### config.mk
export PLATFORM = asap7
export DESIGN_NAME = register_bank_ab_flat
export DESIGN_NICKNAME = d
export VERILOG_FILES = /design/src/rtl/register_bank_ab_if.sv /design/src/rtl/register_bank_ab.sv /design/src/flat_wrapper.sv
export SDC_FILE = /design/constraint.sdc
export NUM_CORES = 2
export LEC_CHECK = 0
export CORE_AREA = 1 1 64.3 64.5
export CORNER = BC
export CTS_CLUSTER_DIAMETER = 30
export CTS_CLUSTER_SIZE = 28
export DETAILED_ROUTE_END_ITERATION = 6
export DIE_AREA = 0 0 65.3 65.5
export DONT_BUFFER_PORTS = 1
export PLACE_DENSITY = 0.49
export SLEW_MARGIN = 20
export SYNTH_ARGS = -nofsm -noshare
export SYNTH_HDL_FRONTEND = slang
export SYNTH_HIERARCHICAL = 1
export SYNTH_MINIMUM_KEEP_SIZE = 0
export SYNTH_SLANG_ARGS = --single-unit
### constraint.sdc
# times in ps, capacitances in fF
create_clock -name clk -period 2560 [get_ports clk]
set_input_delay 128 -clock clk [delete_from_list [all_inputs] [get_ports clk]]
set_output_delay 128 -clock clk [all_outputs]
set_load 5 [all_outputs]
### src/rtl/register_bank_ab_if.sv
// register_bank_ab_if: bundles the register bank's write, read-select and
// operand-output signals.
//   master : datapath side. Drives RegWrite/WriteReg/WriteData/ReadReg1/ReadReg2/LoadAB
//            and receives ReadData1/ReadData2/WriteAck.
//   slave  : register bank side, with the opposite directions.
interface register_bank_ab_if #(
    parameter int DATA_W = 32
);
    logic              RegWrite;
    logic [4:0]        WriteReg;
    logic [DATA_W-1:0] WriteData;
    logic [4:0]        ReadReg1;
    logic [4:0]        ReadReg2;
    logic              LoadAB;
    logic [DATA_W-1:0] ReadData1;
    logic [DATA_W-1:0] ReadData2;
    logic              WriteAck;

    modport master (
        output RegWrite, WriteReg, WriteData, ReadReg1, ReadReg2, LoadAB,
        input  ReadData1, ReadData2, WriteAck
    );

    modport slave (
        input  RegWrite, WriteReg, WriteData, ReadReg1, ReadReg2, LoadAB,
        output ReadData1, ReadData2, WriteAck
    );
endinterface

### src/rtl/register_bank_ab.sv
// register_bank_ab_rd_port: one operand register (A or B). Selects between the
// bank contents and the write data that is being committed on the same edge.
// The result is then captured when load is high.
//   clk, reset : clock and asynchronous active-high reset
//   load       : capture enable
//   rd_idx     : source register index
//   bank_data  : current bank contents at rd_idx
//   wr_en      : write enable, wr_idx and wr_data : the write happening on this edge
//   rd_data    : registered operand
module register_bank_ab_rd_port #(
    parameter int DATA_W = 32
) (
    input  logic              clk,
    input  logic              reset,
    input  logic              load,
    input  logic [4:0]        rd_idx,
    input  logic [DATA_W-1:0] bank_data,
    input  logic              wr_en,
    input  logic [4:0]        wr_idx,
    input  logic [DATA_W-1:0] wr_data,
    output logic [DATA_W-1:0] rd_data
);
    logic [DATA_W-1:0] fwd;

    // $zero wins over forwarding. A dropped write to reg 0 must not leak through.
    always_comb begin
        fwd = bank_data;
        if (rd_idx == 5'd0)
            fwd = '0;
        else if (wr_en && wr_idx == rd_idx)
            fwd = wr_data;
    end

    always_ff @(posedge clk or posedge reset) begin
        if (reset)
            rd_data <= '0;
        else if (load)
            rd_data <= fwd;
    end
endmodule

// register_bank_ab: 32 x DATA_W register bank. It has one write port and two
// forwarded read ports. The read ports are latched into the A/B operand registers.
//   clk   : rising-edge clock
//   reset : asynchronous active-high reset. Clears the bank and sets reg 29 to SP_RESET.
//   bus   : register_bank_ab_if.slave
//           RegWrite/WriteReg/WriteData is the write port.
//           ReadReg1/ReadReg2/LoadAB selects and captures the operands.
//           ReadData1/ReadData2 are the registered operands A and B.
//           WriteAck pulses the cycle after a write that was committed.
module register_bank_ab #(
    parameter int                DATA_W   = 32,
    parameter logic [DATA_W-1:0] SP_RESET = DATA_W'(227),
    parameter int                RA_INDEX = 31
) (
    input  logic                clk,
    input  logic                reset,
    register_bank_ab_if.slave   bus
);
    localparam int NUM_RD = 2;
    localparam int SP_IDX = 29;

    // RA_INDEX carries no behaviour. This only keeps it a legal register index.
    if (RA_INDEX < 1 || RA_INDEX > 31) begin : g_ra_chk
        $error("RA_INDEX must be a register index in 1..31");
    end

    logic [DATA_W-1:0]                 regs [32];
    logic                              wr_commit;
    logic [NUM_RD-1:0][4:0]            rd_idx;
    logic [NUM_RD-1:0][DATA_W-1:0]     bank_data;
    logic [NUM_RD-1:0][DATA_W-1:0]     rd_data;

    // Writes to reg 0 are dropped entirely, so regs[0] never leaves its reset value.
    assign wr_commit = bus.RegWrite && (bus.WriteReg != 5'd0);

    always_ff @(posedge clk or posedge reset) begin
        if (reset) begin
            for (int i = 0; i < 32; i++)
                regs[i] <= (i == SP_IDX) ? SP_RESET : '0;
            bus.WriteAck <= 1'b0;
        end else begin
            bus.WriteAck <= wr_commit;
            if (wr_commit)
                regs[bus.WriteReg] <= bus.WriteData;
        end
    end

    assign rd_idx[0] = bus.ReadReg1;
    assign rd_idx[1] = bus.ReadReg2;

    for (genvar g = 0; g < NUM_RD; g++) begin : g_rd
        assign bank_data[g] = regs[rd_idx[g]];

        register_bank_ab_rd_port #(.DATA_W(DATA_W)) u_rd (
            .clk       (clk),
            .reset     (reset),
            .load      (bus.LoadAB),
            .rd_idx    (rd_idx[g]),
            .bank_data (bank_data[g]),
            .wr_en     (bus.RegWrite),
            .wr_idx    (bus.WriteReg),
            .wr_data   (bus.WriteData),
            .rd_data   (rd_data[g])
        );
    end

    assign bus.ReadData1 = rd_data[0];
    assign bus.ReadData2 = rd_data[1];
endmodule

### src/flat_wrapper.sv
// flat-port wrapper written by rule: the top's interface ports become plain ports
module register_bank_ab_flat 
#(
    parameter int                DATA_W   = 32,
    parameter logic [DATA_W-1:0] SP_RESET = DATA_W'(227),
    parameter int                RA_INDEX = 31
)
  (clk, reset, bus_RegWrite, bus_WriteReg, bus_WriteData, bus_ReadReg1, bus_ReadReg2, bus_LoadAB, bus_ReadData1, bus_ReadData2, bus_WriteAck);
  register_bank_ab_if #(.DATA_W(DATA_W)) bus_i ();
  input  logic clk;
  input  logic reset;
  input wire logic [$bits(bus_i.RegWrite)-1:0] bus_RegWrite;
  input wire logic [$bits(bus_i.WriteReg)-1:0] bus_WriteReg;
  input wire logic [$bits(bus_i.WriteData)-1:0] bus_WriteData;
  input wire logic [$bits(bus_i.ReadReg1)-1:0] bus_ReadReg1;
  input wire logic [$bits(bus_i.ReadReg2)-1:0] bus_ReadReg2;
  input wire logic [$bits(bus_i.LoadAB)-1:0] bus_LoadAB;
  output wire logic [$bits(bus_i.ReadData1)-1:0] bus_ReadData1;
  output wire logic [$bits(bus_i.ReadData2)-1:0] bus_ReadData2;
  output wire logic [$bits(bus_i.WriteAck)-1:0] bus_WriteAck;
  assign bus_i.RegWrite = bus_RegWrite;
  assign bus_i.WriteReg = bus_WriteReg;
  assign bus_i.WriteData = bus_WriteData;
  assign bus_i.ReadReg1 = bus_ReadReg1;
  assign bus_i.ReadReg2 = bus_ReadReg2;
  assign bus_i.LoadAB = bus_LoadAB;
  assign bus_ReadData1 = bus_i.ReadData1;
  assign bus_ReadData2 = bus_i.ReadData2;
  assign bus_WriteAck = bus_i.WriteAck;
  register_bank_ab #(.DATA_W(DATA_W), .SP_RESET(SP_RESET), .RA_INDEX(RA_INDEX)) u_core (.clk(clk), .reset(reset), .bus(bus_i));
endmodule
==> results.md <==
| Metric | This run |
|---|---|
| Status | finished, violations left |
| Failing checks | max-slew violations |
| Portion of synthesized cell area occupied by the leading cell type | 40.2% |
| Diodes inserted | 0 |
| Seq cells post-synth | 1057 |
| Ranking of synthesized cells by instance count | 1421 x NAND2x1_ASAP7_75t_R, 1120 x OA21x2_ASAP7_75t_R, 1057 x DFFASRHQNx1_ASAP7_75t_R |
| Total vias in the final route | 76900 |
| Non-Filler Cell Area, Final | 0.00104 mm² |
| Detailed-route vias per instance | 9.16 |
| Power density over the cells | 1860 mW/mm² |
| Transition time at the pin with the least slew margin | 437 ps |
| Fraction of layout instances using a drive strength above 1 | 31.6% |
| Leading cell types by total area after synthesis | DFFASRHQNx1_ASAP7_75t_R 40%, NAND2x1_ASAP7_75t_R 12%, OA21x2_ASAP7_75t_R 11% |
| CTS tree | done |
| Core area | 0.00400 mm² |
| Min Clock Period, post-route | 689 ps |
| Violation count after the first detailed-routing iteration | 1982 |
| Placed Area | 0.00102 mm² |
| Proportion of synthesized chip area in sequential cells | 40.2% |
| Number of optimization iterations in the first detailed-route pass | 5 |
| Total Neg Setup Slack | 0 ps |
| Insertion delay to the later sink of the worst-skew pair | 89 ps |
| Largest stage delay on the critical path | 124 ps |
| Number of clock sinks | 1057 |
| Max Slew Vio Count | 132 |
| Cell family with most CP delay | simple AND/OR/NAND/NOR gates |
| Final weighted congestion in routability-driven placement | 0.578 |
| Synth async-reset ratio | 100% |
| Clock Skews | 11.2 ps |
| Post-route ant nets | 0 |
| DIE HEIGHT | 65.5 µm |
| Worst path required time | 2630 ps |
| Routed wirelength normalized by instance count | 4.08 µm |
| Critical-path top delay cell | OR5x2_ASAP7_75t_R |
| Power share of the sequential group | 43.5% |
| Starting density of the core | 25.0% |
| Dominant cell by count in the synthesized netlist | NAND2x1_ASAP7_75t_R |
| Number of setup violations in the final report | 0 |
| Global-route wire length before repair | 46700 µm |
| Clock buffers created by TritonCTS | 43 |
| Filler cells | 17100 |
| Combinational group share of total power | 33.6% |
| Chip Width | 65.3 µm |
| Distinct cell type count after synthesis | 37 |
| Clock transition at the registers of the reported paths | 21 ps |
| Boundary pin count | 116 |
| Total routing resource utilization after global routing | 9.20% |
| Peak supply drop | 0.783 mV |
| M4 wire length | 3730 µm |
| Half-perimeter wire length of the detailed placement result | 18800 µm |
| Postcts setup bufs | 0 |
| Synth warnings | 35 |
| Internal power summed over all cells | 1320 µW |
| Cell taking the most area after synthesis | DFFASRHQNx1_ASAP7_75t_R |
| Critical path launch point type | input pin |
| Commonest register cell after synthesis | DFFASRHQNx1_ASAP7_75t_R |
| Routed M2 length | 13200 µm |
| Bufs and invs on worst path | 5 |
| Vias in the first global route | 63900 |
| Buffers added on ports | 0 |
| Number of core rows | 234 |
| Ratio of final minimum period to clock period | 26.9% |
| Static Leak | 0.523 µW |
| Die outline area | 0.00428 mm² |
| Arrival time reported for the critical path endpoint | 760 ps |
| Max FO, Critical Path | 115 |
| Area of the multi-input gates | 511 µm² |
| Netlist area before placement | 997 µm² |
| Cells resized by post-CTS repair | 0 |
| CTS root buffer | BUFx16f_ASAP7_75t_R |
| CTS Hold Buffers Added | 0 |
| Pin count of the biggest net entering global routing | 178 |
| Post-synthesis average cell area | 0.137 µm² |
| Cell count after synthesis | 7263 |
| Clock group share of total power | 22.9% |
| Maximum number of buffers from clock root to sink | 3 |
| Detailed-route DRC error count | 0 |
| GR Overflow Total | 0 |
| Setup CP Type | input pin to flip-flop |
| Hold violation total from the final report | 0 |
| Switching Fraction | 31.9% |
| Most used cell along the critical path | BUFx24_ASAP7_75t_R |
| Storage element area | 401 µm² |
| Worst-case headroom to the max-slew limit | -36.5% |
| M3 routed wirelength | 16300 µm |
| Area added between synthesis and finish | 4.51% |
| Kind of end point of the critical path | flip-flop |
| Number of violations of the max-capacitance limit | 0 |
| Switching power | 618 µW |
| Sum of routed wire length over all layers | 34300 µm |
| Worst path cell trace | BUFx24 > BUFx24 > BUFx16f > BUFx24 > BUFx24 > OR5x2 > AND2x4 > AND5x1 > AO221x2 |
| Maximum frequency from static timing analysis | 1450 MHz |
| Worst min-delay path class | input pin to flip-flop |
| Nets@finish | 7742 |
| Max H-tree Level | 2 |
| Setup repair after global routing missed its margin | false |
==> worst reg2reg max path: cells and delay by family, from the launching register on <==
| family | cells | stage delay, ps |
|---|---|---|
| AO/OA/AOI/OAI | 5 | 131 |
| flip-flops | 1 | 48 |
| AND/OR/NAND/NOR | 2 | 40 |
==> kinds of logic after synthesis <==
kind of cell / Yosys count / synth area share, %
XOR/XNOR: 8 / 0.132
AND/OR/NAND/NOR: 1984 / 17.9
AO/OA/AOI/OAI: 2884 / 33.2
buffers and inverters: 1327 / 8.54
other: 3 / 0.0132
flip-flops: 1057 / 40.2
==> sequential cells by signal, indices dropped and copies added, names as in the netlist <==
name and count:
u_core/bus.WriteAck 1, u_core/regs 992, u_core/g_rd.u_rd/rd_data 64
==> cells in the final DEF (no fill, tap or decap), drive strengths merged, types with 128 or more instances in the layout <==
master,count
OA211,770
BUF,166
TIEHI,1057
NAND2,1434
AND2,139
OA21,1120
AO21,544
AND3,138
DFFASRHQN,1057
OAI21,128
INV,536
OR4,132
==> metrics by stage <==
step / hold WS [ps] / instances / setup slack [ps] / total power [µW] / util (%)
after floorplan: 46.9 / 8317 / 1142 / 1460 / -
after global placement: 48.1 / 8330 / 1902 / 1480 / 25.4
after detailed placement: 47.7 / 8335 / 1897 / 1490 / 25.5
after CTS: 17.7 / 8381 / 1996 / 1930 / 26.0
after global routing: 31.8 / 8396 / 1906 / 1980 / 26.1
final: 37.8 / 8396 / 1871 / 1940 / 26.1
==> power groups by stage <==
stage	Clock [µW]	Combinational [µW]	Sequential, µW
after detailed placement	0	635	855
after global routing	463	674	848
after floorplan	0	587	877
after global placement	0	630	855
after CTS	447	638	841
final	444	650	841
==> layout make-up <==
cell class	instances	share of cell area (%)
clock buffer	45	1.83
clock inverter	1	0.00980
inverter	535	2.27
multi-input combinational	4876	49.1
sequential	1057	38.5
tap	704	1.97
tie	1057	4.44
timing repair buffer	121	1.94
==> worst paths after layout <==
kind                            cells past startpoint  slack [ps]             start                         endpoint
worst max-delay path                                9        1871   bus_ReadReg2[0]  u_core/g_rd[1].u_rd/rd_data[28]
worst max register to register                      7        2325  u_core/regs[720]  u_core/g_rd[0].u_rd/rd_data[16]
worst min-delay path                                1          38      bus_RegWrite              u_core/bus.WriteAck
max in group asynchronous                           4        2095             reset                 u_core/regs[661]
worst min register to register                      2          48  u_core/regs[958]                 u_core/regs[958]
min in group asynchronous                           1          39             reset                  u_core/regs[86]
==> per-layer routing <==
| metal | global-route usage [%] | share of wire, % | vias up |
|---|---|---|---|
| M7 | 0.0219 | 0.026 | - |
| M6 | 0.299 | 0.36 | 4 |
| M5 | 1.58 | 2.6 | 22 |
| M4 | 2.53 | 11 | 433 |
| M3 | 18.5 | 48 | 5499 |
| M2 | 22.0 | 38 | 45900 |
| M1 | - | - | 25000 |
No activity file was read; power rests on OpenSTA's default activity.
